### src/rtl/lc3b_types.sv
// Shared LC-3b widths and L2 arbiter types.
// Used by l2_arbiter and l2_arb_select.
package lc3b_types;

  typedef logic [15:0]  lc3b_word;
  typedef logic [127:0] lc3b_line;

  typedef enum logic [1:0] {
    ARB_IDLE,
    ARB_I,
    ARB_D
  } lc3b_arb_state;

  localparam lc3b_word lc3b_line_align_mask = 16'hFFF0;

  function automatic lc3b_word line_align(input lc3b_word a);
    return a & lc3b_line_align_mask;
  endfunction

endpackage

### src/rtl/l2_arb_select.sv
// Grant policy between I-cache and D-cache requests.
// favor_d breaks ties; one-hot or no grant out.
module l2_arb_select (
  input  logic i_req,
  input  logic d_req,
  input  logic favor_d,
  output logic grant_i,
  output logic grant_d
);

  always_comb begin
    grant_i = i_req & (~d_req | ~favor_d);
    grant_d = d_req & (~i_req | favor_d);
  end

endmodule

### src/rtl/l2_arbiter.sv
// Shares one L2 port between split L1 I/D caches.
// L2_ARB_ROUND_ROBIN_EN: round-robin ties, else D wins.
module l2_arbiter
  import lc3b_types::*;
(
  input  logic     clk,
  input  logic     reset,
  input  logic     i_mem_read,
  input  lc3b_word i_mem_address,
  output lc3b_line i_mem_rdata,
  output logic     i_mem_resp,
  input  logic     d_mem_read,
  input  logic     d_mem_write,
  input  lc3b_word d_mem_address,
  input  lc3b_line d_mem_wdata,
  output lc3b_line d_mem_rdata,
  output logic     d_mem_resp,
  output logic     l2_mem_read,
  output logic     l2_mem_write,
  output lc3b_word l2_mem_address,
  output lc3b_line l2_mem_wdata,
  input  lc3b_line l2_mem_rdata,
  input  logic     l2_mem_resp
);

  lc3b_arb_state state;
  lc3b_arb_state state_next;
  logic          d_req;
  logic          favor_d;
  logic          grant_i;
  logic          grant_d;
  logic          idle;

  assign d_req = d_mem_read | d_mem_write;
  assign idle  = (state == ARB_IDLE);

`ifdef L2_ARB_ROUND_ROBIN_EN
  // Points at the cache that should win the next tie.
  always_ff @(posedge clk or posedge reset) begin
    if (reset) begin
      favor_d <= 1'b1;
    end else if (idle) begin
      if (grant_d)
        favor_d <= 1'b0;
      else if (grant_i)
        favor_d <= 1'b1;
    end
  end
`else
  assign favor_d = 1'b1;
`endif

  l2_arb_select u_select (
    .i_req   (i_mem_read),
    .d_req   (d_req),
    .favor_d (favor_d),
    .grant_i (grant_i),
    .grant_d (grant_d)
  );

  always_comb begin
    state_next = state;
    unique case (state)
      ARB_IDLE: begin
        if (grant_d)
          state_next = ARB_D;
        else if (grant_i)
          state_next = ARB_I;
      end
      ARB_I, ARB_D: begin
        if (l2_mem_resp)
          state_next = ARB_IDLE;
      end
      default: state_next = ARB_IDLE;
    endcase
  end

  always_ff @(posedge clk or posedge reset) begin
    if (reset) begin
      state          <= ARB_IDLE;
      l2_mem_read    <= 1'b0;
      l2_mem_write   <= 1'b0;
      l2_mem_address <= '0;
      l2_mem_wdata   <= '0;
    end else begin
      state <= state_next;
      if (idle) begin
        if (grant_d) begin
          l2_mem_read    <= d_mem_read;
          l2_mem_write   <= d_mem_write;
          l2_mem_address <= line_align(d_mem_address);
          l2_mem_wdata   <= d_mem_wdata;
        end else if (grant_i) begin
          l2_mem_read    <= 1'b1;
          l2_mem_write   <= 1'b0;
          l2_mem_address <= line_align(i_mem_address);
          l2_mem_wdata   <= '0;
        end
      end else if (l2_mem_resp) begin
        l2_mem_read    <= 1'b0;
        l2_mem_write   <= 1'b0;
        l2_mem_address <= '0;
        l2_mem_wdata   <= '0;
      end
    end
  end

  // Zero-latency return path; a stray resp while idle reaches nobody.
  always_comb begin
    i_mem_resp  = (state == ARB_I) & l2_mem_resp;
    d_mem_resp  = (state == ARB_D) & l2_mem_resp;
    i_mem_rdata = i_mem_resp ? l2_mem_rdata : '0;
    d_mem_rdata = d_mem_resp ? l2_mem_rdata : '0;
  end

  a_i_hold: assert property (
    @(posedge clk) disable iff (reset)
    (state == ARB_I) |-> i_mem_read);

  a_d_hold: assert property (
    @(posedge clk) disable iff (reset)
    (state == ARB_D) |-> d_req);

  a_d_kind: assert property (
    @(posedge clk) disable iff (reset)
    !(d_mem_read && d_mem_write));

endmodule

### config.mk
export PLATFORM = ihp-sg13g2
export DESIGN_NAME = l2_arbiter
export DESIGN_NICKNAME = d
export VERILOG_FILES = /design/src/rtl/lc3b_types.sv /design/src/rtl/l2_arb_select.sv /design/src/rtl/l2_arbiter.sv
export SDC_FILE = /design/constraint.sdc
export NUM_CORES = 1
export LEC_CHECK = 0
export BUFFER_PORTS_ARGS = -buffer_cell sg13g2_buf_2
export CORE_MARGIN = 25
export CORE_UTILIZATION = 25
export DETAILED_ROUTE_END_ITERATION = 6
export PLACE_DENSITY = 0.54
export SYNTH_ARGS = -nofsm -noshare
export SYNTH_HDL_FRONTEND = slang
export SYNTH_SLANG_ARGS = --single-unit
### constraint.sdc
create_clock -name clk -period 4.3 [get_ports clk]
set_clock_uncertainty 0.1 [all_clocks]
set_input_delay 0.645 -clock clk [delete_from_list [all_inputs] [get_ports clk]]
set_output_delay 0.645 -clock clk [all_outputs]
set_load 0.02 [all_outputs]
==> metrics.cfg, run 1 <==
[clock_tree]
cts_resized = 0
clk_latency_ps = 380
cts.clk_slew.worst_paths_ps = 30
cts_root_buf = buf_8
ctsHoldBuffers = 0
cts_tree = built
cts_setup_buffers = 0
cts.path.max_buffers = 3
cts.sinks = 144
cts_made_buffers = 49
h-tree-depth = 5

[setup_path]
cp-end-kind = output pin
reg2reg_depth = 8
cp_max_fo = 8
crit_arrival_ps = 1980
required_ps = 3560
start_kind = input port
critical_path_class = input port to output pin

[power_and_ir_drop]
intPower_mw = 4.282
peakVddDrop_uv = 7745
p_sw_share_pct = 29.95
power.share.clock_pct = 26.4
pwr-share-seq_pct = 43.1
power_switching_mw = 1.831
p_per_area_nw_per_um2 = 296.1
power_frac_comb_pct = 30.5
power_mw = 6.115
p_leak_nw = 2118

[sta]
tns_ps = 0
finalHoldViolations = 0
drv_fanout = 1
relSlewSlack_pct = 89.72
period_needed_ps = 2721
rsz0062_at_grt = no
layout_setup_ws_ps = 1579
final-setup-viol-count = 0
finalMaxSlewViolations = 0
period_share_pct = 63.29
worstMarginPinSlew_ps = 257.8
fmax_mhz = 367.5

[routing]
drt_wl_total_um = 67450
wire_per_inst_um = 42.66
drt_iter0_drc = 551
dr.pass1.iters = 4
ant_nets = 0
drc = 0
via_count = 8690
via_per_inst = 5.497

[floorplan]
ioPinCount = 698
start_util_pct = 25.57
die_y_um = 281.4
die_w_um = 281.4
rows = 60
fp.dieArea_um2 = 79190
well_tap_count = 0
core_um2 = 52360

[final_layout]
n_antenna_cell = 0
post-route-util_pct = 39.44
stdcell_area_um2 = 20650
nets = 1861
final_cell_mix = 685 x buf_2, 257 x and2_1, 149 x inv_1, 144 x dfrbpq_1, 141 x a22oi_1
final_common_cell = buf_2
area_growth_pct = 54.25
drive_gt1_share_pct = 46.68

[logic_synthesis]
syn_inst = 785
ys_seq_area_share_pct = 52.71
syn_avg_cell_area_um2 = 17.06
netlist.area_leader.share_pct = 52.71
synth_top_area_cell = dfrbpq_1
ys_ff_latch = 144
synthesis.area_um2 = 13390
synth_cell_types = 20
yosys_warnings = 1
synth.area.top_cells = dfrbpq_1 53%, and2_1 17%, a22oi_1 11%

[placement]
dpl_worst_slack_ps = 1567
portBuffers = 685
place_area_um2 = 19060
dpl.hpwl_um = 60260
gp_congestion = 0.7390

[global_route]
grt_use_total_pct = 10.72
busiest_layer = Metal2
first_global_vias = 8995
grt.metal3_usage_pct = 19.92
antenna_found_initial = 0
grt_max_degree = 17
grt_pass1_wl_um = 88370
use_metal4_pct = 0.2127
overflow = 0
metal2_usage_pct = 22.96

[run]
cap_violations = 0

[hold_path]
holdPathStages = 2
hold_path_class = flip-flop to flip-flop

[run_status]
violations = max-fanout violations
status = finished, violations left

-- stage by stage --
stage          instances  hold slack, ps
3_5_place_dp        1516           175.4
3_3_place_gp        1516           171.4
4_1_cts             1581           183.9
5_1_grt             1581           201.6
2_1_floorplan        788           167.6
6_report            1581           183.0
-- critical path: stages --
cell and delay [ps]:
buf_2 60, and3_1 200, buf_1 160, buf_1 180
buf_1 180, buf_1 150, buf_1 180, and2_1 120
buf_2 110
-- cell usage after synthesis --
master and instances:
nand3_1 1, and2_1 257, nand2_1 14, tielo 1, nor3_1 1, nor3_2 1, nor2_1 3, a22oi_1 141
buf_2 30, buf_8 20, buf_16 13, nor2b_2 1, buf_1 6, a21oi_1 2, and3_1 1, nor2_2 1
inv_1 133, o21ai_1 14, dfrbpq_1 144, mux2_2 1
-- worst paths after layout --
check	slack, ps	end	start
min	180	l2_mem_address[4]	l2_mem_address[4]
max in group asynchronous	2540	l2_mem_wdata[30]	reset
max	1580	d_mem_rdata[18]	l2_mem_resp
min in group asynchronous	450	l2_mem_wdata[84]	reset
min reg2reg	180	l2_mem_address[4]	l2_mem_address[4]
max reg2reg	2470	l2_mem_wdata[49]	state[1]
-- layer usage --
layer | routed length [um] | part of all wire [%]
Metal5 | 173 | 0.26
Metal4 | 1982 | 2.9
Metal3 | 34630 | 51
Metal2 | 30660 | 45
-- area by class of cell --
cell class	instances	area [um2]
fill	3415	31710
clock buffer	49	1504
tie	4	29.03
sequential	144	7054
inverter	133	723.9
clock inverter	16	87.09
timing repair buffer	797	7027
multi-input combinational	438	4226
-- sequential cells by signal, indices dropped and copies added (netlist names) --
signal / count
l2_mem_write: 1
state: 2
l2_mem_wdata: 128
l2_mem_read: 1
l2_mem_address: 12
-- power groups by stage --
stage | combinational, mW | clock, mW | sequential (mW)
floorplan | 0.976 | 0 | 2.91
global placement | 1.87 | 0 | 2.65
detailed placement | 1.87 | 0 | 2.65
CTS | 1.87 | 1.63 | 2.64
global route | 2.01 | 1.71 | 2.68
finish | 1.86 | 1.61 | 2.64
-- cells by family after synthesis --
group | after synthesis | synth area share (%)
AOI/OAI and AO/OA | 157 | 12.51
buffers and inverters | 202 | 15.70
DFF | 144 | 52.71
muxes | 1 | 0.1491
other | 1 | 0.05423
and+or+nand+nor | 280 | 18.87
Power figures use the tool's default switching activity.
==> inputs of run 2 (changes only) <==
--- a/config.mk
+++ b/config.mk
@@ -9,7 +9,7 @@
 export CORE_MARGIN = 25
 export CORE_UTILIZATION = 25
 export DETAILED_ROUTE_END_ITERATION = 6
-export PLACE_DENSITY = 0.54
+export PLACE_DENSITY = 0.56
 export SYNTH_ARGS = -nofsm -noshare
 export SYNTH_HDL_FRONTEND = slang
 export SYNTH_SLANG_ARGS = --single-unit
==> constraint.sdc (replaced) <==
create_clock -name clk -period 2.4 [get_ports clk]
set_clock_uncertainty 0.1 [all_clocks]
set_input_delay 0.36 -clock clk [delete_from_list [all_inputs] [get_ports clk]]
set_output_delay 0.36 -clock clk [all_outputs]
set_load 0.02 [all_outputs]
==> metrics.cfg, run 2 (same netlist as run 1, synthesis figures left out) <==
[run_status]
status = finished, violations left  ; unchanged
violations = max-fanout violations  ; unchanged

[final_layout]
stdcell_count = 1597  ; was 1581
regMostFlops = l2_mem_wdata  ; unchanged
n_antenna_cell = 0  ; unchanged
final_common_cell = buf_2  ; unchanged
final_cell_mix = 697 x buf_2, 257 x and2_1, 148 x inv_1, 144 x dfrbpq_1, 141 x a22oi_1  ; was 685 x buf_2, 257 x and2_1, 149 x inv_1, 144 x dfrbpq_1, 141 x a22oi_1
nets = 1877  ; was 1861
fill_cells = 3428  ; was 3415
drive_gt1_share_pct = 47.34  ; was 46.68%
largest_reg_flops = 128  ; unchanged
seq_area_um2 = 7054  ; unchanged
multi_input_area_um2 = 4226  ; unchanged
area_growth_pct = 55.90  ; was 54.25%
top_regs = l2_mem_wdata (128), l2_mem_address (12), state (2)  ; unchanged
stdcell_area_um2 = 20870  ; was 20650 um2
post-route-util_pct = 39.86  ; was 39.44%

[floorplan]
fp.dieArea_um2 = 79190  ; unchanged
rows = 60  ; unchanged
well_tap_count = 0  ; unchanged
ioPinCount = 698  ; unchanged
start_util_pct = 25.57  ; unchanged
die_y_um = 281.4  ; unchanged
core_um2 = 52360  ; unchanged
die_w_um = 281.4  ; unchanged

[clock_tree]
h-tree-depth = 5  ; unchanged
cts.clk_slew.worst_paths_ps = 20  ; was 30 ps
cts_setup_buffers = 0  ; unchanged
clk_latency_ps = 370  ; was 380 ps
cts.path.max_buffers = 3  ; unchanged
cts_tree = built  ; unchanged
cts_root_buf = buf_8  ; unchanged
cts_made_buffers = 49  ; unchanged
ctsHoldBuffers = 0  ; unchanged
cts_resized = 0  ; unchanged
cts.sinks = 144  ; unchanged

[setup_path]
cp_slowest_cell = nor3_2  ; was and3_1
required_ps = 1940  ; was 3560 ps
cp_max_fo = 8  ; unchanged
max_stage_delay_ps = 400  ; was 200 ps
crit_arrival_ps = 1670  ; was 1980 ps
critical_path_class = flip-flop to output pin  ; was input port to output pin
crit_chain = inv_1 -> nor3_2 -> buf_8 -> buf_1 -> and2_1 -> buf_2  ; was buf_2 -> and3_1 -> buf_1 -> buf_1 -> buf_1 -> buf_1 -> buf_1 -> and2_1 -> buf_2
cp-end-kind = output pin  ; unchanged
start_kind = flip-flop  ; was input port

[sta]
layout_setup_ws_ps = 268.6  ; was 1579 ps
final-setup-viol-count = 0  ; unchanged
period_share_pct = 88.81
worstMarginPinSlew_ps = 482.6  ; was 257.8 ps
relSlewSlack_pct = 80.75  ; was 89.72%
finalMaxSlewViolations = 0  ; unchanged
period_needed_ps = 2131
fin_hold_ws_ps = 82.84  ; was 183.0 ps
drv_fanout = 1  ; unchanged
tns_ps = 0  ; unchanged
fmax_mhz = 469.2
rsz0062_at_grt = no  ; unchanged
finalHoldViolations = 0  ; unchanged

[routing]
via_per_inst = 5.418  ; was 5.497
drc = 0  ; unchanged
dr.pass1.iters = 5  ; was 4
via_count = 8652  ; was 8690
ant_nets = 0  ; unchanged
drt_iter0_drc = 510  ; was 551
drt_wl_total_um = 66650  ; was 67450 um
wire_per_inst_um = 41.73  ; was 42.66 um

[global_route]
grt_max_degree = 17  ; unchanged
overflow = 0  ; unchanged
antenna_found_initial = 0  ; unchanged
first_global_vias = 9205  ; was 8995
grt_use_total_pct = 10.57  ; was 10.72%
grt_pass1_wl_um = 88160  ; was 88370 um

[placement]
portBuffers = 685  ; unchanged
place_area_um2 = 19280  ; was 19060 um2
place_inst = 1532  ; was 1516
gp_congestion = 0.7327  ; was 0.7390
dpl.hpwl_um = 59660  ; was 60260 um
dpl_worst_slack_ps = 451.7  ; was 1567 ps

[run]
cap_violations = 0  ; unchanged

[hold_path]
hold_path_class = input port to flip-flop  ; was flip-flop to flip-flop

[power_and_ir_drop]
p_leak_nw = 2104  ; was 2118 nW
power_mw = 10.98  ; was 6.115 mW
peakVddDrop_uv = 7127  ; was 7745 uV
p_per_area_nw_per_um2 = 526.1  ; was 296.1 nW/um2

run 2: cell types whose count changed in the layout (fill, tap and decap cells not counted), sizes merged:
cell  change
buf      +16
run 2: final timing paths:
check | cells past startpoint | start | to | slack (ps)
worst max-delay path | 6 | state[0] | i_mem_rdata[6] | 270
worst min-delay path | 3 | d_mem_wdata[64] | l2_mem_wdata[64] | 80
worst max register to register | 6 | state[1] | l2_mem_address[15] | 850
worst min register to register | 2 | l2_mem_address[12] | l2_mem_address[12] | 180
max in group asynchronous | 5 | reset | l2_mem_wdata[65] | 1360
min in group asynchronous | 3 | reset | l2_mem_wdata[99] | 320
run 2: worst max-delay path: cells and delay by family (launching register included):
kind / cells / cell delay (ps)
DFF: 1 / 210
and+or+nand+nor: 2 / 530
buffers and inverters: 4 / 560
run 2: area by class of cell:
class	count	share of cell area [%]
clock inverters	16	0.4172
multi-input cells	438	20.25
flip-flops and latches	144	33.80
tie cells	4	0.1391
repair buffers	813	34.72
clock buffers	49	7.206
inverters	133	3.477
run 2: metal layers:
layer / GRT usage [%] / wire, um / vias up
Metal5: 0 / 48 / -
Metal3: 19.79 / 34310 / 201
Metal2: 22.39 / 30540 / 4212
Metal1: - / - / 4231
Metal4: 0.2872 / 1756 / 8
run 2: power breakdown:
part	internal, mW	switching, mW
Sequential	4.44	0.283
Combinational	1.28	2.12
Clock	1.99	0.862
==> inputs of run 3 (changes only) <==
--- a/config.mk
+++ b/config.mk
@@ -8,8 +8,10 @@
 export BUFFER_PORTS_ARGS = -buffer_cell sg13g2_buf_2
 export CORE_MARGIN = 25
 export CORE_UTILIZATION = 25
+export CTS_CLUSTER_SIZE = 6
 export DETAILED_ROUTE_END_ITERATION = 6
 export PLACE_DENSITY = 0.56
+export RECOVER_POWER = 100
 export SYNTH_ARGS = -nofsm -noshare
 export SYNTH_HDL_FRONTEND = slang
 export SYNTH_SLANG_ARGS = --single-unit
==> metrics.cfg, run 3 (same netlist as run 1, synthesis figures left out) <==
[sta]
worstMarginPinSlew_ps = 401.1  ; was 482.6 ps
period_share_pct = 89.58  ; was 88.81%
fmax_mhz = 465.1  ; was 469.2 MHz
drv_fanout = 1  ; unchanged
final-setup-viol-count = 0  ; unchanged
relSlewSlack_pct = 84.00  ; was 80.75%
rsz0062_at_grt = no  ; unchanged
period_needed_ps = 2150  ; was 2131 ps
finalMaxSlewViolations = 0  ; unchanged
tns_ps = 0  ; unchanged
finalHoldViolations = 0  ; unchanged

[global_route]
first_global_vias = 9205  ; unchanged
grt_pass1_wl_um = 88160  ; unchanged
overflow = 0  ; unchanged
grt_max_degree = 17  ; unchanged
antenna_found_initial = 0  ; unchanged
grt_use_total_pct = 10.57  ; unchanged

[clock_tree]
cts.sinks = 144  ; unchanged
cts.clk_slew.worst_paths_ps = 30  ; was 20 ps
cts_resized = 0  ; unchanged
h-tree-depth = 5  ; unchanged
clk_latency_ps = 370  ; about the same
cts.path.max_buffers = 3  ; unchanged
cts_tree = built  ; unchanged
ctsHoldBuffers = 0  ; unchanged
cts_setup_buffers = 0  ; unchanged
cts_root_buf = buf_8  ; unchanged
cts_made_buffers = 49  ; unchanged

[floorplan]
die_y_um = 281.4  ; unchanged
start_util_pct = 25.57  ; unchanged
fp.dieArea_um2 = 79190  ; unchanged
die_w_um = 281.4  ; unchanged
ioPinCount = 698  ; unchanged
core_um2 = 52360  ; unchanged
rows = 60  ; unchanged
well_tap_count = 0  ; unchanged

[setup_path]
reg2reg_depth = 7  ; was 6
cp-end-kind = output pin  ; unchanged
reg2reg_from = state[1]  ; unchanged
cp_common_cell = buf_1
crit_arrival_ps = 1690  ; was 1670 ps
required_ps = 1940  ; about the same
crit_family = buffers and inverters  ; unchanged
crit-reg2reg-capture = l2_mem_wdata[80]  ; was l2_mem_address[15]
rrSetupSlack_ps = 560  ; was 850 ps
max_stage_delay_ps = 240  ; was 400 ps
cp_slowest_cell = and3_1  ; was nor3_2
start_kind = flip-flop  ; unchanged
cp_max_fo = 8  ; unchanged
critical_path_buf_inv_count = 5  ; was 4
critical_path_class = flip-flop to output pin  ; unchanged
crit_chain = inv_1 -> and3_1 -> buf_1 -> buf_1 -> buf_1 -> and2_1 -> buf_1  ; was inv_1 -> nor3_2 -> buf_8 -> buf_1 -> and2_1 -> buf_2

[placement]
place_area_um2 = 19280  ; unchanged
portBuffers = 685  ; unchanged
dpl.hpwl_um = 59660  ; unchanged
gp_congestion = 0.7327  ; unchanged

[power_and_ir_drop]
power_mw = 10.68  ; was 10.98 mW
p_per_area_nw_per_um2 = 532.8  ; was 526.1 nW/um2
peakVddDrop_uv = 9766  ; was 7127 uV
p_leak_nw = 2102  ; was 2104 nW

[hold_path]
min_to = l2_mem_wdata[120]  ; was l2_mem_wdata[64]
holdPathStages = 3  ; unchanged
min_from = d_mem_wdata[120]  ; was d_mem_wdata[64]
hold_path_class = input port to flip-flop  ; unchanged

[routing]
via_per_inst = 5.446  ; was 5.418
drc = 0  ; unchanged
drt_wl_total_um = 66490  ; was 66650 um
dr.pass1.iters = 5  ; unchanged
via_count = 8697  ; was 8652
drt_iter0_drc = 481  ; was 510
wire_per_inst_um = 41.63  ; was 41.73 um
ant_nets = 0  ; unchanged

[final_layout]
regMostFlops = l2_mem_wdata  ; unchanged
drive_gt1_share_pct = 21.67  ; was 47.34%
nets = 1877  ; unchanged
n_antenna_cell = 0  ; unchanged
top_regs = l2_mem_wdata (128), l2_mem_address (12), state (2)  ; unchanged
area_growth_pct = 49.78  ; was 55.90%
largest_reg_flops = 128  ; unchanged
final_cell_mix = 517 x buf_1, 296 x buf_2, 257 x and2_1, 149 x inv_1, 144 x dfrbpq_1  ; was 697 x buf_2, 257 x and2_1, 148 x inv_1, 144 x dfrbpq_1, 141 x a22oi_1
final_common_cell = buf_1  ; was buf_2
stdcell_area_um2 = 20050  ; was 20870 um2

[run]
cap_violations = 0  ; unchanged

[run_status]
status = finished, violations left  ; unchanged
violations = max-fanout violations  ; unchanged

## run 3: cell types whose count changed in the layout (fill, tap and decap cells not counted)
cell,delta
buf_1,+406
mux2_2,-1
nor2b_1,+1
nor2b_2,-1
inv_1,+1
inv_2,-1
buf_8,-5
nor2_1,+1
mux2_1,+1
buf_2,-401
nor2_2,-1
## run 3: power by group
group / switching [mW] / internal (mW)
Sequential: 0.270 / 4.44
Clock: 0.860 / 1.99
Combinational: 2.11 / 1.01
## run 3: stage by stage
stage	setup slack, ps	hold slack, ps	instances	util, %
after floorplan	477.9	167.6	788	-
after global placement	471.2	172.9	1532	36.82
after detailed placement	451.7	176.7	1532	36.82
after CTS	245.7	49.31	1597	39.86
after global routing	87.18	48.98	1597	38.30
final	250.0	83.77	1597	38.30
## run 3: worst max-delay path by stage
stage	startpoint	endpoint	slack [ps]	depth (start not counted)
after floorplan	reset	l2_mem_address[10]	480	1
after global placement	l2_mem_resp	i_mem_rdata[6]	470	7
after detailed placement	l2_mem_resp	i_mem_rdata[112]	450	7
after CTS	state[0]	i_mem_rdata[112]	250	6
after global routing	state[0]	d_mem_rdata[57]	90	7
final	state[0]	d_mem_rdata[13]	250	7
## run 3: metal layers
layer   part of all wire [%]  GRT usage (%)  up-vias  routed length (um)
Metal1                     -              -     4239                   -
Metal2                    46          22.39     4278               30340
Metal3                    52          19.79      180               34560
Metal4                   2.4         0.2872        0                1591
Metal5                     0              0        -                   0
## run 3: worst register-to-register path: stages (launching register included)
cell	delay, ps
dfrbpq_1	220
nor2_1	180
nor2b_1	400
buf_1	250
buf_1	210
buf_1	210
a22oi_1	120
inv_1	40
## run 3: final cells by class
class	instances	area, um2
Tie cell	4	29.03
Inverter	133	723.9
Fill cell	3594	32310
Clock buffer	49	1504
Timing Repair Buffer	813	6437
Multi-Input combinational cell	438	4217
Clock inverter	16	87.09
Sequential cell	144	7054
